<file path="config.mk">
export PLATFORM = ihp-sg13g2
export DESIGN_NAME = prio_int_ctrl
export DESIGN_NICKNAME = d
export VERILOG_FILES = /design/src/rtl/prio_int_ctrl.sv
export SDC_FILE = /design/constraint.sdc
export NUM_CORES = 1
export LEC_CHECK = 0
export BUFFER_PORTS_ARGS = -buffer_cell sg13g2_buf_2
export CELL_PAD_IN_SITES_DETAIL_PLACEMENT = 0
export CELL_PAD_IN_SITES_GLOBAL_PLACEMENT = 1
export CORE_MARGIN = 20
export CORE_UTILIZATION = 45
export DETAILED_ROUTE_END_ITERATION = 8
export GPL_TIMING_DRIVEN = 1
export HOLD_SLACK_MARGIN = 0.05
export PLACE_DENSITY = 0.89
export SYNTH_ARGS = -nofsm -noshare
export SYNTH_HDL_FRONTEND = slang
export SYNTH_SLANG_ARGS = --single-unit
</file>
<file path="constraint.sdc">
create_clock -name Clk -period 2.4 [get_ports Clk]
set_input_delay 0.24 -clock Clk [delete_from_list [all_inputs] [get_ports Clk]]
set_output_delay 0.24 -clock Clk [all_outputs]
set_load 0.05 [all_outputs]
</file>
<file path="src/rtl/prio_int_ctrl.sv">
// Priority interrupt controller: masks and arbitrates NUM_SRC sources and runs the intr/int_ack/eoi handshake.
// Optional macro INT_IRQ_SYNC_EN adds a 2-flop synchroniser on irq_in.
module prio_int_ctrl #(
  parameter int unsigned       NUM_SRC  = 8,
  parameter int unsigned       ID_W     = 3,
  parameter int unsigned       VEC_W    = 32,
  parameter logic [VEC_W-1:0]  VEC_BASE = 'h100
) (
  input  logic               Clk,
  input  logic               Reset,
  input  logic [NUM_SRC-1:0] irq_in,
  input  logic               cfg_wr,
  input  logic [1:0]         cfg_addr,
  input  logic [NUM_SRC-1:0] cfg_wdata,
  output logic [NUM_SRC-1:0] cfg_rdata,
  output logic               intr,
  input  logic               int_ack,
  input  logic               eoi,
  output logic [ID_W-1:0]    int_id,
  output logic [VEC_W-1:0]   int_vec
);

  localparam logic [1:0] A_MASK  = 2'd0;
  localparam logic [1:0] A_MODE  = 2'd1;
  localparam logic [1:0] A_PEND  = 2'd2;
  localparam logic [1:0] A_INSVC = 2'd3;

  typedef enum logic [1:0] {S_IDLE, S_REQ, S_SERVICE} state_e;

  state_e             state_q, state_d;
  logic               intr_q, intr_d;
  logic [ID_W-1:0]    id_q, id_d;
  logic [VEC_W-1:0]   vec_q, vec_d;
  logic [NUM_SRC-1:0] mask_q, mask_d;
  logic [NUM_SRC-1:0] mode_q, mode_d;
  logic [NUM_SRC-1:0] pend_q, pend_d;
  logic [NUM_SRC-1:0] prev_q, prev_d;
  logic [NUM_SRC-1:0] irq_s;

`ifdef INT_IRQ_SYNC_EN
  logic [NUM_SRC-1:0] sync1_q, sync1_d, sync2_q, sync2_d;

  always_comb begin
    sync1_d = irq_in;
    sync2_d = sync1_q;
  end

  always_ff @(posedge Clk) begin
    if (Reset) begin
      sync1_q <= '0;
      sync2_q <= '0;
    end else begin
      sync1_q <= sync1_d;
      sync2_q <= sync2_d;
    end
  end

  assign irq_s = sync2_q;
`else
  assign irq_s = irq_in;
`endif

  logic               wr_mask, wr_mode, wr_pend;
  logic               gnt_ack;
  logic [NUM_SRC-1:0] gnt_onehot, edge_set, edge_clr, elig, insvc;
  logic               win_any;
  logic [ID_W-1:0]    win_id;
  logic [VEC_W-1:0]   win_vec;

  assign wr_mask    = cfg_wr && (cfg_addr == A_MASK);
  assign wr_mode    = cfg_wr && (cfg_addr == A_MODE);
  assign wr_pend    = cfg_wr && (cfg_addr == A_PEND);
  assign gnt_ack    = (state_q == S_REQ) && int_ack;
  assign gnt_onehot = NUM_SRC'(1) << id_q;
  assign insvc      = (state_q == S_SERVICE) ? gnt_onehot : '0;
  assign elig       = pend_q & ~mask_q;

  // Edge channels latch a rising edge and hold it until W1C or grant; set beats clear.
  always_comb begin
    mask_d   = wr_mask ? cfg_wdata : mask_q;
    mode_d   = wr_mode ? cfg_wdata : mode_q;
    prev_d   = irq_s;
    edge_set = irq_s & ~prev_q;
    edge_clr = (wr_pend ? cfg_wdata : '0) | (gnt_ack ? gnt_onehot : '0);
    for (int i = 0; i < NUM_SRC; i++) begin
      if (mode_q[i]) pend_d[i] = edge_set[i] | (pend_q[i] & ~edge_clr[i]);
      else           pend_d[i] = irq_s[i];
    end
  end

  // Fixed priority: scan downward so the lowest eligible index is the last one written.
  always_comb begin
    win_any = |elig;
    win_id  = '0;
    for (int i = NUM_SRC - 1; i >= 0; i--) begin
      if (elig[i]) win_id = ID_W'(i);
    end
    win_vec = VEC_BASE + (VEC_W'(win_id) << 2);
  end

  always_comb begin
    state_d = state_q;
    intr_d  = intr_q;
    id_d    = id_q;
    vec_d   = vec_q;
    case (state_q)
      S_IDLE: begin
        if (win_any) begin
          state_d = S_REQ;
          intr_d  = 1'b1;
          id_d    = win_id;
          vec_d   = win_vec;
        end
      end
      S_REQ: begin
        // A newly arrived higher-priority source does not re-arbitrate here.
        if (int_ack) begin
          state_d = S_SERVICE;
          intr_d  = 1'b0;
        end else if (!elig[id_q]) begin
          state_d = S_IDLE;
          intr_d  = 1'b0;
        end
      end
      S_SERVICE: begin
        if (eoi) state_d = S_IDLE;
      end
      default: begin
        state_d = S_IDLE;
        intr_d  = 1'b0;
      end
    endcase
  end

  always_ff @(posedge Clk) begin
    if (Reset) begin
      state_q <= S_IDLE;
      intr_q  <= 1'b0;
      id_q    <= '0;
      vec_q   <= '0;
      mask_q  <= '1;
      mode_q  <= '0;
      pend_q  <= '0;
      prev_q  <= '0;
    end else begin
      state_q <= state_d;
      intr_q  <= intr_d;
      id_q    <= id_d;
      vec_q   <= vec_d;
      mask_q  <= mask_d;
      mode_q  <= mode_d;
      pend_q  <= pend_d;
      prev_q  <= prev_d;
    end
  end

  always_comb begin
    case (cfg_addr)
      A_MASK:  cfg_rdata = mask_q;
      A_MODE:  cfg_rdata = mode_q;
      A_PEND:  cfg_rdata = pend_q;
      A_INSVC: cfg_rdata = insvc;
      default: cfg_rdata = '0;
    endcase
  end

  assign intr    = intr_q;
  assign int_id  = id_q;
  assign int_vec = vec_q;

endmodule
</file>
Word level (Yosys, flattened, before mapping)
Index checks and enable logic that the tools add are counted.
W data, S select, Z words.

storage, ports and cells
  register bits = 70
  bits in latches = 0
  RAM bits = 0
  memory bits (read-only) = 0
  output and inout bits = 44
  word-level logic and storage cells = 90
  memories kept = 0

cells by class
  add/sub/neg operators = 1
  multiply operators = 0
  div/mod/pow operators = 0
  $lt $le $gt $ge = 1
  eq/ne operators = 8
  shift operators = 1
  multiplexer cells = 31
  bitwise operators = 30
  reductions and logical operators = 10

operator list
  cell                    count
  $pmux W8 S4             1
  $mux W3                 8
  $mux W8                 3
  $and A8 B8 Y8           2
  $not A8 Y8              2
  $mux W1                 12
  $add A9 B5 Y10 const A  1
  $not A1 Y1              9
  $and A1 B1 Y1           8
  $mux W2                 4
  $or A1 B1 Y1            8
  $or A8 B8 Y8            1
  $reduce_or A8 Y1        1
  $shl A1 B3 Y8 const A   1
  $eq A2 B2 Y1 const B    3
  $pmux W2 S3             1
  $reduce_and A3 Y1       2
  $eq A2 B1 Y1 const B    2
  $logic_and A1 B1 Y1     4
  $logic_not A2 Y1        2
  $lt A3 B4 Y1 const B    1
  $ne A2 B2 Y1 const B    2
  $bmux W1 S3             1
  $ne A3 B3 Y1 const B    1
  other kinds (2)         2

Logic depth before layout (Yosys ltp)
Gate-level depths: netlist of the first run.

  word-level depth = 11
  depth in mapped cells = 6

Least setup slack after synthesis of the first run
No wires, ideal clock.

  kind = input port to output port
  start point = in cfg_addr[0]
  end point = out cfg_rdata[6]
  arrival = 1.157 ns
  required time = 2.160 ns
  slack = 1.003 ns
  cell stages on the path = 4
  path buffers = 2
  path through = buf_2 buf_2 nand4_1 o21ai_1

between the ends
  longest elaborated chain between the ends = 2

RTL lines
  element                                     line  text
  start: declaration                          13    input logic [1:0] cfg_addr,
  $eq A2 B2 Y1, or another cell as far along  158   case (cfg_addr)
  $pmux W8 S4 (*)                             158
  end: declaration                            15    output logic [NUM_SRC-1:0] cfg_rdata,

Mark *: on every way between the ends. The rest lies on a longest branch, timed or not.

Final worst setup path of the first run
  start point = reg state_q[1]
  end point = out cfg_rdata[3]

between the ends
  longest elaborated chain between the ends = 3

RTL lines
  element                   line  text
  start: declaration        30    state_e state_q, state_d;
  start signal: assignment  146   state_q <= state_d;
  $eq A2 B2 Y1              75    assign insvc = (state_q == S_SERVICE) ? gnt_onehot : '0;
  $mux W8                   75
  $pmux W8 S4               158

Every way passes these cells.

==> summary.md, run 1 <==
| Metric | Value |
|---|---|
| Buf/Inv on CP | 1 |
| Share of cells above drive strength 1 | 0.164 |
| Initial antenna violation count | 0 |
| Post-synthesis compound-gate area fraction | 0.154 |
| Postcts setup bufs | 0 |
| Tmin final | 1.61 ns |
| Fin. max-slew vios | 0 |
| Overall Global Routing Usage | 0.0679 |
| Syn. warnings | 1 |
| Startpoint Class | flip-flop |
| Sequential share of power | 0.654 |
| Worst r2r path cells | 6 |
| Fmax | 623 MHz |
| Crit path largest cell delay | 0.32 ns |
| CP Cell Sequence | nor2b_1, nand4_1, o21ai_1, buf_2 |
| Resized cells post-CTS | 0 |
| Multiplexer share of the synthesized area | 0.0755 |
| Synthesized instance count | 255 |
| Sink Count | 39 |
| CP arrival | 1.37 ns |
| Critical path endpoint category | output port |
| Max-fanout violation count | 0 |
| Boundary pin count | 67 |
| Internal Pwr Total | 0.00109 W |
| Dpl ws | 1.00 ns |
| Area Overhead vs Synth | 17.0% |
| PnR worst setup slack | 0.795 ns |
| Clk Latency, worst-skew pair | 0.23 ns |
| Max-cap violations | 0 |
| Synthesized cell area | 4080 um2 |
| Xor/xnor cell area share of the yosys netlist | 0 |
| Crit path depth | 4 |
| Crit path max-delay cell type | nand4_1 |
| Clk_skew | 0.00528 ns |
| Comb pwr share | 0.139 |
| Sw Share | 0.214 |
| Root Buffer | buf_4 |
| Total die area | 18,300 um2 |
| Slew headroom | 0.815 |
| CTS buffer count | 9 |
| First-pass GRT wire length | 13.0 mm |
| CP required | 2.16 ns |
| Mean Syn Cell Area | 16.0 um2 |
| Hpwl dp | 6.86 mm |
| Clock share of power | 0.206 |
| Vias in the first global route | 1,927 |
| DR WL/cell | 25.9 um |
| Fraction of the mapped netlist area in simple logic gates | 0.209 |
| Placed cell areas | 4640 um2 |
| Count leader, synth | dfrbpq_1 |
| Die Width | 135 um |
| Crit Path Category | flip-flop to output port |
| Clock slew at reported path FFs | 0.04 ns |
| Final hold viol count | 0 |
| Nets | 360 |
| Least-Margin Pin Slew | 0.463 ns |
| Synth area leaders | dfrbpq_1 (47%), mux2_1 (7.6%), buf_1 (6.6%) |
| Largest family of logic cells by synthesized area | simple AND/OR/NAND/NOR gates |
| Synth top cells by count | dfrbpq_1 (39), buf_1 (37), nand2_1 (31) |
| RD Place Congestion | 0.507 |
| Drt via density | 5.58 |
| Yosys cell types | 29 |
| Total global routing overflow | 0 |
| Status | finished clean |
| Tapcells | 0 |
| DR vias | 1,876 |
| Ant diodes | 0 |
| Seq/Total Area, Yosys | 0.468 |
| DR iter-0 viols | 84 |
| Synth area leader | dfrbpq_1 |
| Finished Cell Area | 4780 um2 |
| CTS tree | built |
| Largest delay share family, worst path | simple AND/OR/NAND/NOR gates |
| Core area | 8620 um2 |
| Main synth FF type | dfrbpq_1 |
| Die H | 135 um |
| RSZ-0062 raised after global routing | false |
| DRC viols | 0 |
| Hold Buf Count CTS | 0 |
| Number of routed nets with antenna violations | 0 |
| Setup TNS | 0 ns |
| FF+latch count, synth | 39 |
| P_sw | 0.000298 W |
| LEAKAGE | 258 nW |
| Period utilization | 0.669 |
| Endpoints failing setup | 0 |
| Clock Tree Buf Depth | 2 |
| Final WL | 8.69 mm |
| Worst vdd ir | 2.56 mV |
| Largest net degree at the start of global routing | 9 |
| Row cnt | 24 |
| Power Total | 0.00139 W |
| Cell Pwr Density | 291 nW/um2 |
| Post-synth top area share | 0.468 |
| Hold Crit Class | input port to flip-flop |
| CTS HTree Levels | 3 |
| Crit-path max FO | 4 |
| Hold Crit Depth | 2 |
| DRT Pass-1 Iters | 4 |
| Starting density of the core | 0.474 |
| Number of port buffers | 38 |
## cell usage in the layout, fill, tap and decap left out, types with 12 or more instances in the layout
master and count:
buf_2 38, tielo 28, o21ai_1 12, tiehi 39, a221oi_1 14, dfrbpq_1 39
nand2_1 31, mux2_1 17, nor2b_1 14
## final timing paths
kind | to | slack [ns] | startpoint
worst max-delay path | cfg_rdata[3] | 0.79 | state_q[1]
worst min-delay path | prev_q[6] | 0.17 | irq_in[6]
worst max register to register | state_q[0] | 1.10 | int_id[0]
worst min register to register | int_vec[8] | 0.30 | int_vec[8]
## per-stage QoR
step | cells | util | hold WS, ns
2_1_floorplan | 320 | - | 0.287
3_3_place_gp | 326 | 0.538 | 0.283
3_5_place_dp | 326 | 0.538 | 0.290
4_1_cts | 336 | 0.554 | 0.154
5_1_grt | 336 | 0.554 | 0.147
6_report | 336 | 0.554 | 0.171
## power groups by stage
stage / Combinational, W / Clock [W] / Sequential [W]
finish: 0.000193 / 0.000286 / 0.000908
global route: 0.000208 / 0.000320 / 0.000910
CTS: 0.000190 / 0.000299 / 0.000908
detailed placement: 0.000190 / 0 / 0.000918
global placement: 0.000189 / 0 / 0.000917
floorplan: 0.000146 / 0 / 0.000922
## routing by layer
metal / track usage / wire [um] / vias to the layer above
Metal4: 0 / 252 / 2
Metal2: 0.174 / 4650 / 827
Metal1: - / - / 989
Metal3: 0.106 / 3760 / 58
Metal5: 0 / 29 / -
## area by class of cell
type / count / area [um2]
Multi-Input combinational cell: 165 / 1790
Fill cell: 497 / 3840
Timing Repair Buffer: 47 / 410
Tie cell: 67 / 486
Clock buffer: 9 / 131
Clock inverter: 1 / 5.44
Inverter: 8 / 43.5
Sequential cell: 39 / 1910
## kinds of logic (layout without fill, tap and decap cells)
kind of cell,count (synthesis),after routing
compound gates,55,55
buf+inv,49,65
other cells,2,67
flops,39,39
simple gates,93,93
mux,17,17
## worst register-to-register path, stage delays in order (launching register included)
cell and delay, ns:
dfrbpq_1 0.24, buf_1 0.18, nor2b_2 0.20, a221oi_1 0.11, o21ai_1 0.07, nand4_1 0.17
a221oi_1 0.18
## flip-flops by register name, summed over array words and instances (netlist names)
| name | flops |
|---|---|
| intr | 1 |
| int_vec | 2 |
| int_id | 2 |
| mask_q | 8 |
| state_q | 2 |
| prev_q | 8 |
| mode_q | 8 |
| pend_q | 8 |
Note: power is estimated with default switching activity, not from simulation.
==> inputs of run 2 (changes only) <==
Settings changed: ABC_AREA set to 1, CORE_UTILIZATION 45 to 41, PLACE_DENSITY 0.89 to 0.84.
Clock period 2.4 ns to 1.6 ns, I/O delays scaled along.
==> run 2 against run 1 <==
Setup slack got worse by 0.63 ns. Wire length is 1.1% higher. Die area up 8.6%. Combinational power grew 77%. Synthesized cell count grew 20%.
==> summary.md, run 2 <==
| Metric | Value |
|---|---|
| Status | finished clean (unchanged) |
| Sw Share | 0.236 (was 0.214) |
| Power Total | 0.00216 W (was 0.00139 W) |
| Synth top cells by count | nand2_1 (55), dfrbpq_1 (39), buf_1 (36) (was dfrbpq_1 (39), buf_1 (37), nand2_1 (31)) |
| Largest net degree at the start of global routing | 9 (unchanged) |
| Fin. max-slew vios | 0 (unchanged) |
| Critical path endpoint category | output port (unchanged) |
| DR vias | 1,966 (was 1,876) |
| Hold Buf Count CTS | 0 (unchanged) |
| Crit Path Category | flip-flop to output port (unchanged) |
| Crit path max-delay cell type | nor4_2 (was nand4_1) |
| Clock slew at reported path FFs | 0.04 ns (about the same) |
| Root Buffer | buf_4 (unchanged) |
| Hold Crit Depth | 2 (unchanged) |
| Yosys cell types | 25 (was 29) |
| Overall Global Routing Usage | 0.0622 (was 0.0679) |
| Row cnt | 26 (was 24) |
| DRC viols | 0 (unchanged) |
| Vias in the first global route | 2,092 (was 1,927) |
| Crit-path max FO | 8 (was 4) |
| Sequential share of power | 0.643 (was 0.654) |
| RSZ-0062 raised after global routing | false (unchanged) |
| RD Place Congestion | 0.496 (was 0.507) |
| Total global routing overflow | 0 (unchanged) |
| Most Frequent Cell on Critical Path | nand4_1 |
| Die Width | 141 um (was 135 um) |
| P_sw | 0.000511 W (was 0.000298 W) |
| Crit path largest cell delay | 0.37 ns (was 0.32 ns) |
| PnR worst setup slack | 0.167 ns (was 0.795 ns) |
| Hold EP | prev_q[6] (unchanged) |
| FF+latch count, synth | 39 (unchanged) |
| CTS tree | built (unchanged) |
| Synthesized instance count | 307 (was 255) |
| Clock Tree Buf Depth | 2 (unchanged) |
| Dpl ws | 0.374 ns (was 1.00 ns) |
| Main synth FF type | dfrbpq_1 (unchanged) |
| Boundary pin count | 67 (unchanged) |
| Setup TNS | 0 ns (unchanged) |
| Share of cells above drive strength 1 | 0.168 (was 0.164) |
| Worst vdd ir | 4.77 mV (was 2.56 mV) |
| Reg-to-reg endpoint | intr (was state_q[0]) |
| DRT Pass-1 Iters | 4 (unchanged) |
| Sink Count | 39 (unchanged) |
| LEAKAGE | 325 nW (was 258 nW) |
| Ant diodes | 0 (unchanged) |
| Post-synth top area share | 0.457 (was 0.468) |
| Synth area leaders | dfrbpq_1 (46%), nand2_1 (9.5%), buf_1 (6.3%) (was dfrbpq_1 (47%), mux2_1 (7.6%), buf_1 (6.6%)) |
| Fmax | 698 MHz |
| Resized cells post-CTS | 0 (unchanged) |
| Max-cap violations | 0 (unchanged) |
| Number of port buffers | 38 (unchanged) |
| CP required | 1.44 ns (was 2.16 ns) |
| CP Cell Sequence | inv_1, nor4_2, nand4_1, nand4_1, buf_2 (was nor2b_1, nand4_1, o21ai_1, buf_2) |
| Clk_skew | 0.00599 ns (was 0.00528 ns) |
| Worst r2r src | int_id[0] (unchanged) |
| Count leader, synth | nand2_1 (was dfrbpq_1) |
| Hpwl dp | 7.11 mm (was 6.86 mm) |
| Fillcell total | 617 (was 497) |
| Hold_sp | irq_in[6] (unchanged) |
| Tmin final | 1.43 ns |
| Final WL | 8.79 mm (was 8.69 mm) |
| Drt via density | 5.00 (was 5.58) |
| Number of routed nets with antenna violations | 0 (unchanged) |
| Synthesized cell area | 4180 um2 (was 4080 um2) |
| Endpoints failing setup | 0 (unchanged) |
| DR iter-0 viols | 77 (was 84) |
| Tapcells | 0 (unchanged) |
| Slew headroom | 0.841 (was 0.815) |
| CTS HTree Levels | 3 (unchanged) |
| Total die area | 19,900 um2 (was 18,300 um2) |
| Clock share of power | 0.199 (was 0.206) |
| DR WL/cell | 22.4 um (was 25.9 um) |
| Max-fanout violation count | 0 (unchanged) |
| Seq/Total Area, Yosys | 0.457 (was 0.468) |
| CP arrival | 1.27 ns (was 1.37 ns) |
| Core area | 9910 um2 (was 8620 um2) |
| Initial antenna violation count | 0 (unchanged) |
| Die H | 141 um (was 135 um) |
| Nets | 417 (was 360) |
| Synth area leader | dfrbpq_1 (unchanged) |
| Starting density of the core | 0.422 (was 0.474) |
| Area Overhead vs Synth | 17.1% (was 17.0%) |
| Reg-to-reg setup timing slack | 0.44 ns (was 1.10 ns) |
| First-pass GRT wire length | 13.5 mm (was 13.0 mm) |
| Final hold viol count | 0 (unchanged) |
| Syn. warnings | 1 (unchanged) |
| Startpoint Class | flip-flop (unchanged) |
| Comb pwr share | 0.158 (was 0.139) |
| Mean Syn Cell Area | 13.6 um2 (was 16.0 um2) |
| CTS buffer count | 9 (unchanged) |
| Period utilization | 0.895 |
| Worst r2r path cells | 11 (was 6) |
| Internal Pwr Total | 0.00165 W (was 0.00109 W) |
| CP Launch Point | state_q[1] (unchanged) |
| Clk Latency, worst-skew pair | 0.23 ns (about the same) |
| Least-Margin Pin Slew | 0.399 ns (was 0.463 ns) |
| Highest-count cells in the layout ignoring fill and taps | nand2_1 (55), dfrbpq_1 (39), tiehi (39) (was dfrbpq_1 (39), tiehi (39), buf_2 (38)) |
| Hold Crit Class | input port to flip-flop (unchanged) |
| Hold WS | 0.0888 ns (was 0.171 ns) |
| Commonest non-fill, non-tap cell in the layout | nand2_1 |
| Cell Pwr Density | 442 nW/um2 (was 291 nW/um2) |
| Postcts setup bufs | 0 (unchanged) |
==> run 2: cell types whose count changed after synthesis, moves of 12 or more <==
cell      before  now
mux2_1        17    0
nand4_1        4   16
o21ai_1       12   26
nand2_1       31   55
nand3_1        2   17
inv_1          8   26
a21oi_1       10   27
a221oi_1      14    1
==> run 2: critical path: cells and delay by family, from the launching register on <==
family	cells	cell delay, ns
flops	1	0.20
simple gates	3	0.61
buf+inv	2	0.24
==> run 2: power groups by stage <==
stage / sequential, W / clock, W / combinational [W]
finish: 0.00139 / 0.000430 / 0.000342
global route: 0.00140 / 0.000479 / 0.000373
global placement: 0.00141 / 0 / 0.000336
CTS: 0.00139 / 0.000442 / 0.000340
detailed placement: 0.00141 / 0 / 0.000339
floorplan: 0.00142 / 0 / 0.000257
==> run 2: metal layers <==
| layer | wire length, um | track usage |
|---|---|---|
| Metal2 | 4780 | 0.159 |
| Metal3 | 3840 | 0.0974 |
| Metal4 | 171 | 0 |
| Metal5 | 0 | 0 |
==> run 2: cell families (layout without fill, tap and decap cells) <==
family | count (synthesis) | count (layout) | synth area share
buffers and inverters | 70 | 91 | 0.120
flip-flops | 39 | 39 | 0.457
AND/OR/NAND/NOR | 134 | 134 | 0.278
other | 2 | 67 | 0.00347
AO/OA/AOI/OAI | 62 | 62 | 0.142
==> run 2: worst max path at each step <==
stage,slack [ns],cells after the start,end
floorplan,0.37,4,cfg_rdata[0]
global placement,0.39,6,cfg_rdata[1]
detailed placement,0.37,6,cfg_rdata[5]
CTS,0.16,5,cfg_rdata[5]
global route,0.04,5,cfg_rdata[1]
finish,0.17,5,cfg_rdata[1]
==> run 2: per-stage QoR <==
step	util	cells	instance area [um2]
4_1_cts	0.494	393	4900
5_1_grt	0.494	393	4900
2_1_floorplan	-	372	4650
3_3_place_gp	0.481	383	4760
6_report	0.494	393	4900
3_5_place_dp	0.481	383	4760
==> run 2: final cells by class <==
type | count | area (um2) | share of cell area
clock buffers | 9 | 131 | 0.0267
clock inverters | 1 | 5.44 | 0.00111
inverters | 32 | 185 | 0.0378
multi-input cells | 196 | 1750 | 0.358
flip-flops and latches | 39 | 1910 | 0.390
tie cells | 67 | 486 | 0.0993
repair buffers | 49 | 425 | 0.0867
==> inputs of run 3 (changes only) <==
Settings changed: CORE_UTILIZATION 41 to 37, PLACE_DENSITY 0.84 to 0.8.
Clock period 1.6 ns to 1.15 ns, I/O delays scaled along.
==> run 3 against run 2 <==
Worst hold slack lost 0.025 ns. Die area grew 7.7%. Clock-buffer cell count up 6. Sequential share of layout area decreased by 2.5 points. Clock skew up 0.0012 ns. The run now ends with setup timing unresolved. Wire length up 5.6%. Via count up 6.3%. Setup slack got worse by 0.20 ns. Global-route usage down 0.17 points.
==> summary.md, run 3 (same netlist as run 2, synthesis figures left out) <==
| Metric | Value |
|---|---|
| Status | finished with violations (was finished clean) |
| Failing checks | setup timing |
| Clk_skew | 0.00723 ns (was 0.00599 ns) |
| Max-fanout violation count | 0 (unchanged) |
| Commonest non-fill, non-tap cell in the layout | nand2_1 (unchanged) |
| Ant diodes | 0 (unchanged) |
| Root Buffer | buf_4 (unchanged) |
| Power Total | 0.00314 W (was 0.00216 W) |
| Share of cells above drive strength 1 | 0.184 (was 0.168) |
| Boundary pin count | 67 (unchanged) |
| PnR worst setup slack | -0.0303 ns (was 0.167 ns) |
| Crit-path max FO | 8 (unchanged) |
| Cell Pwr Density | 597 nW/um2 (was 442 nW/um2) |
| LEAKAGE | 363 nW (was 325 nW) |
| Least-Margin Pin Slew | 0.471 ns (was 0.399 ns) |
| Drt via density | 5.00 (about the same) |
| CTS HTree Levels | 3 (unchanged) |
| Comb pwr share | 0.166 (was 0.158) |
| Starting density of the core | 0.386 (was 0.422) |
| DR iter-0 viols | 129 (was 77) |
| Sink Count | 39 (unchanged) |
| Startpoint Class | input port (was flip-flop) |
| P_sw | 0.000740 W (was 0.000511 W) |
| Sequential share of power | 0.618 (was 0.643) |
| RSZ-0062 raised after global routing | true (was false) |
| Die H | 146 um (was 141 um) |
| Hpwl dp | 7.28 mm (was 7.11 mm) |
| Tmin final | 1.18 ns |
| CP required | 1.03 ns (was 1.44 ns) |
| Clock slew at reported path FFs | 0.04 ns (about the same) |
| DRT Pass-1 Iters | 4 (unchanged) |
| First-pass GRT wire length | 14.3 mm (was 13.5 mm) |
| Overall Global Routing Usage | 0.0605 (was 0.0622) |
| CTS buffer count | 9 (unchanged) |
| Number of port buffers | 38 (unchanged) |
| Hold Crit Class | input port to flip-flop (unchanged) |
| Clock Tree Buf Depth | 2 (unchanged) |
| Crit path max-delay cell type | nor2_1 (was nor4_2) |
| Fin. max-slew vios | 0 (unchanged) |
| Placed insts | 389 (was 383) |
| Final WL | 9.28 mm (was 8.79 mm) |
| Period utilization | 1.03 |
| Slew headroom | 0.812 (was 0.841) |
| End-of-flow core utilization | 0.485 (was 0.494) |
| Number of routed nets with antenna violations | 0 (unchanged) |
| Endpoints failing setup | 2 (was 0) |
| Max-cap violations | 0 (unchanged) |
| DR WL/cell | 22.2 um (was 22.4 um) |
| Internal Pwr Total | 0.00240 W (was 0.00165 W) |
| Vias in the first global route | 2,192 (was 2,092) |
| DRC viols | 0 (unchanged) |
| Area Overhead vs Synth | 25.6% (was 17.1%) |
| Core area | 10,800 um2 (was 9910 um2) |
| RD Place Congestion | 0.504 (was 0.496) |
| Tapcells | 0 (unchanged) |
| Total die area | 21,400 um2 (was 19,900 um2) |
| Row cnt | 27 (was 26) |
| CP Cell Sequence | buf_2, inv_1, nor2_1, a22oi_1, nand3_1, buf_4 (was inv_1, nor4_2, nand4_1, nand4_1, buf_2) |
| Worst vdd ir | 8.91 mV (was 4.77 mV) |
| Crit Path Category | input port to output port (was flip-flop to output port) |
| Clock share of power | 0.216 (was 0.199) |
| Sw Share | 0.236 (about the same) |
| CTS tree | built (unchanged) |
| DR vias | 2,090 (was 1,966) |
| Total global routing overflow | 0 (unchanged) |
| Critical path endpoint category | output port (unchanged) |
| CP arrival | 1.07 ns (was 1.27 ns) |
| Largest delay share family, worst path | simple AND/OR/NAND/NOR gates (unchanged) |
| Setup TNS | -0.0605 ns (was 0 ns) |
| Final hold viol count | 0 (unchanged) |
| Dpl ws | 0.0136 ns (was 0.374 ns) |
| Clk Latency, worst-skew pair | 0.23 ns (about the same) |
| Fillcell total | 693 (was 617) |
| Initial antenna violation count | 0 (unchanged) |
| Nets | 436 (was 417) |
| Largest net degree at the start of global routing | 9 (unchanged) |
| Buf/Inv on CP | 3 (was 2) |
| Crit path largest cell delay | 0.38 ns (was 0.37 ns) |
| Layout Cells excl Fill | 418 (was 393) |
| Fmax | 847 MHz |
| Die Width | 146 um (was 141 um) |
| Highest-count cells in the layout ignoring fill and taps | nand2_1 (55), tiehi (39), buf_2 (34), dfrbpq_1 (34), tielo (28) (was nand2_1 (55), dfrbpq_1 (39), tiehi (39)) |
==> run 3: cell count changes in the layout (fill, tap and decap cells not counted) <==
| cell | before | now |
|---|---|---|
| buf_1 | 11 | 21 |
| buf_2 | 38 | 34 |
| buf_4 | 9 | 16 |
| buf_8 | 0 | 1 |
| dfrbpq_1 | 39 | 34 |
| dfrbpq_2 | 0 | 5 |
| dlygate4sd3_1 | 0 | 11 |
| inv_1 | 27 | 25 |
| inv_2 | 6 | 8 |
==> run 3: final cells by class <==
type,instances,area [um2],share of cell area
Clock buffer,15,174,0.0332
Timing Repair Buffer,68,722,0.138
Inverter,32,189,0.0359
Tie cell,67,486,0.0926
Sequential cell,39,1920,0.366
Clock inverter,1,5.44,0.00104
Multi-Input combinational cell,196,1750,0.334
==> run 3: power groups by stage <==
stage	Clock (W)	Sequential [W]	Combinational, W
detailed placement	0	0.00196	0.000477
finish	0.000677	0.00194	0.000520
floorplan	0	0.00198	0.000357
global placement	0	0.00196	0.000472
CTS	0.000700	0.00194	0.000508
global route	0.000767	0.00194	0.000565
==> run 3: routing by layer <==
layer / vias up / GRT usage / routed length (um)
Metal1: 1167 / - / -
Metal4: 0 / 0 / 48
Metal3: 16 / 0.0969 / 4160
Metal5: - / 0 / 0
Metal2: 907 / 0.152 / 5070
==> run 3: final timing paths <==
path	cells past startpoint	slack (ns)	from	endpoint
min	3	0.06	cfg_wdata[2]	mode_q[2]
max reg2reg	9	0.12	int_id[1]	intr
min reg2reg	2	0.31	intr	intr
max	6	-0.03	cfg_addr[1]	cfg_rdata[4]
==> run 3: what timing repair did <==
item,CTS,global route
pin swaps,1,0
resized for setup,11,3
endpoints found under the hold margin,9,2
setup endpoints to repair,8,9
setup buffers,2,0
hold buffers,9,2
==> run 3: per-stage QoR <==
| step | area [um2] | hold WS, ns |
|---|---|---|
| 2_1_floorplan | 4650 | 0.205 |
| 3_3_place_gp | 4820 | 0.276 |
| 3_5_place_dp | 4820 | 0.278 |
| 4_1_cts | 5210 | 0.0544 |
| 5_1_grt | 5250 | 0.0541 |
| 6_report | 5250 | 0.0637 |
==> run 3: worst register-to-register path, delay by kind of cell, from the launching register on <==
kind                   cells  stage delay [ns]
flip-flops                 1             0.23
AO/OA/AOI/OAI              1             0.05
AND/OR/NAND/NOR            7             0.55
buffers and inverters      1             0.08
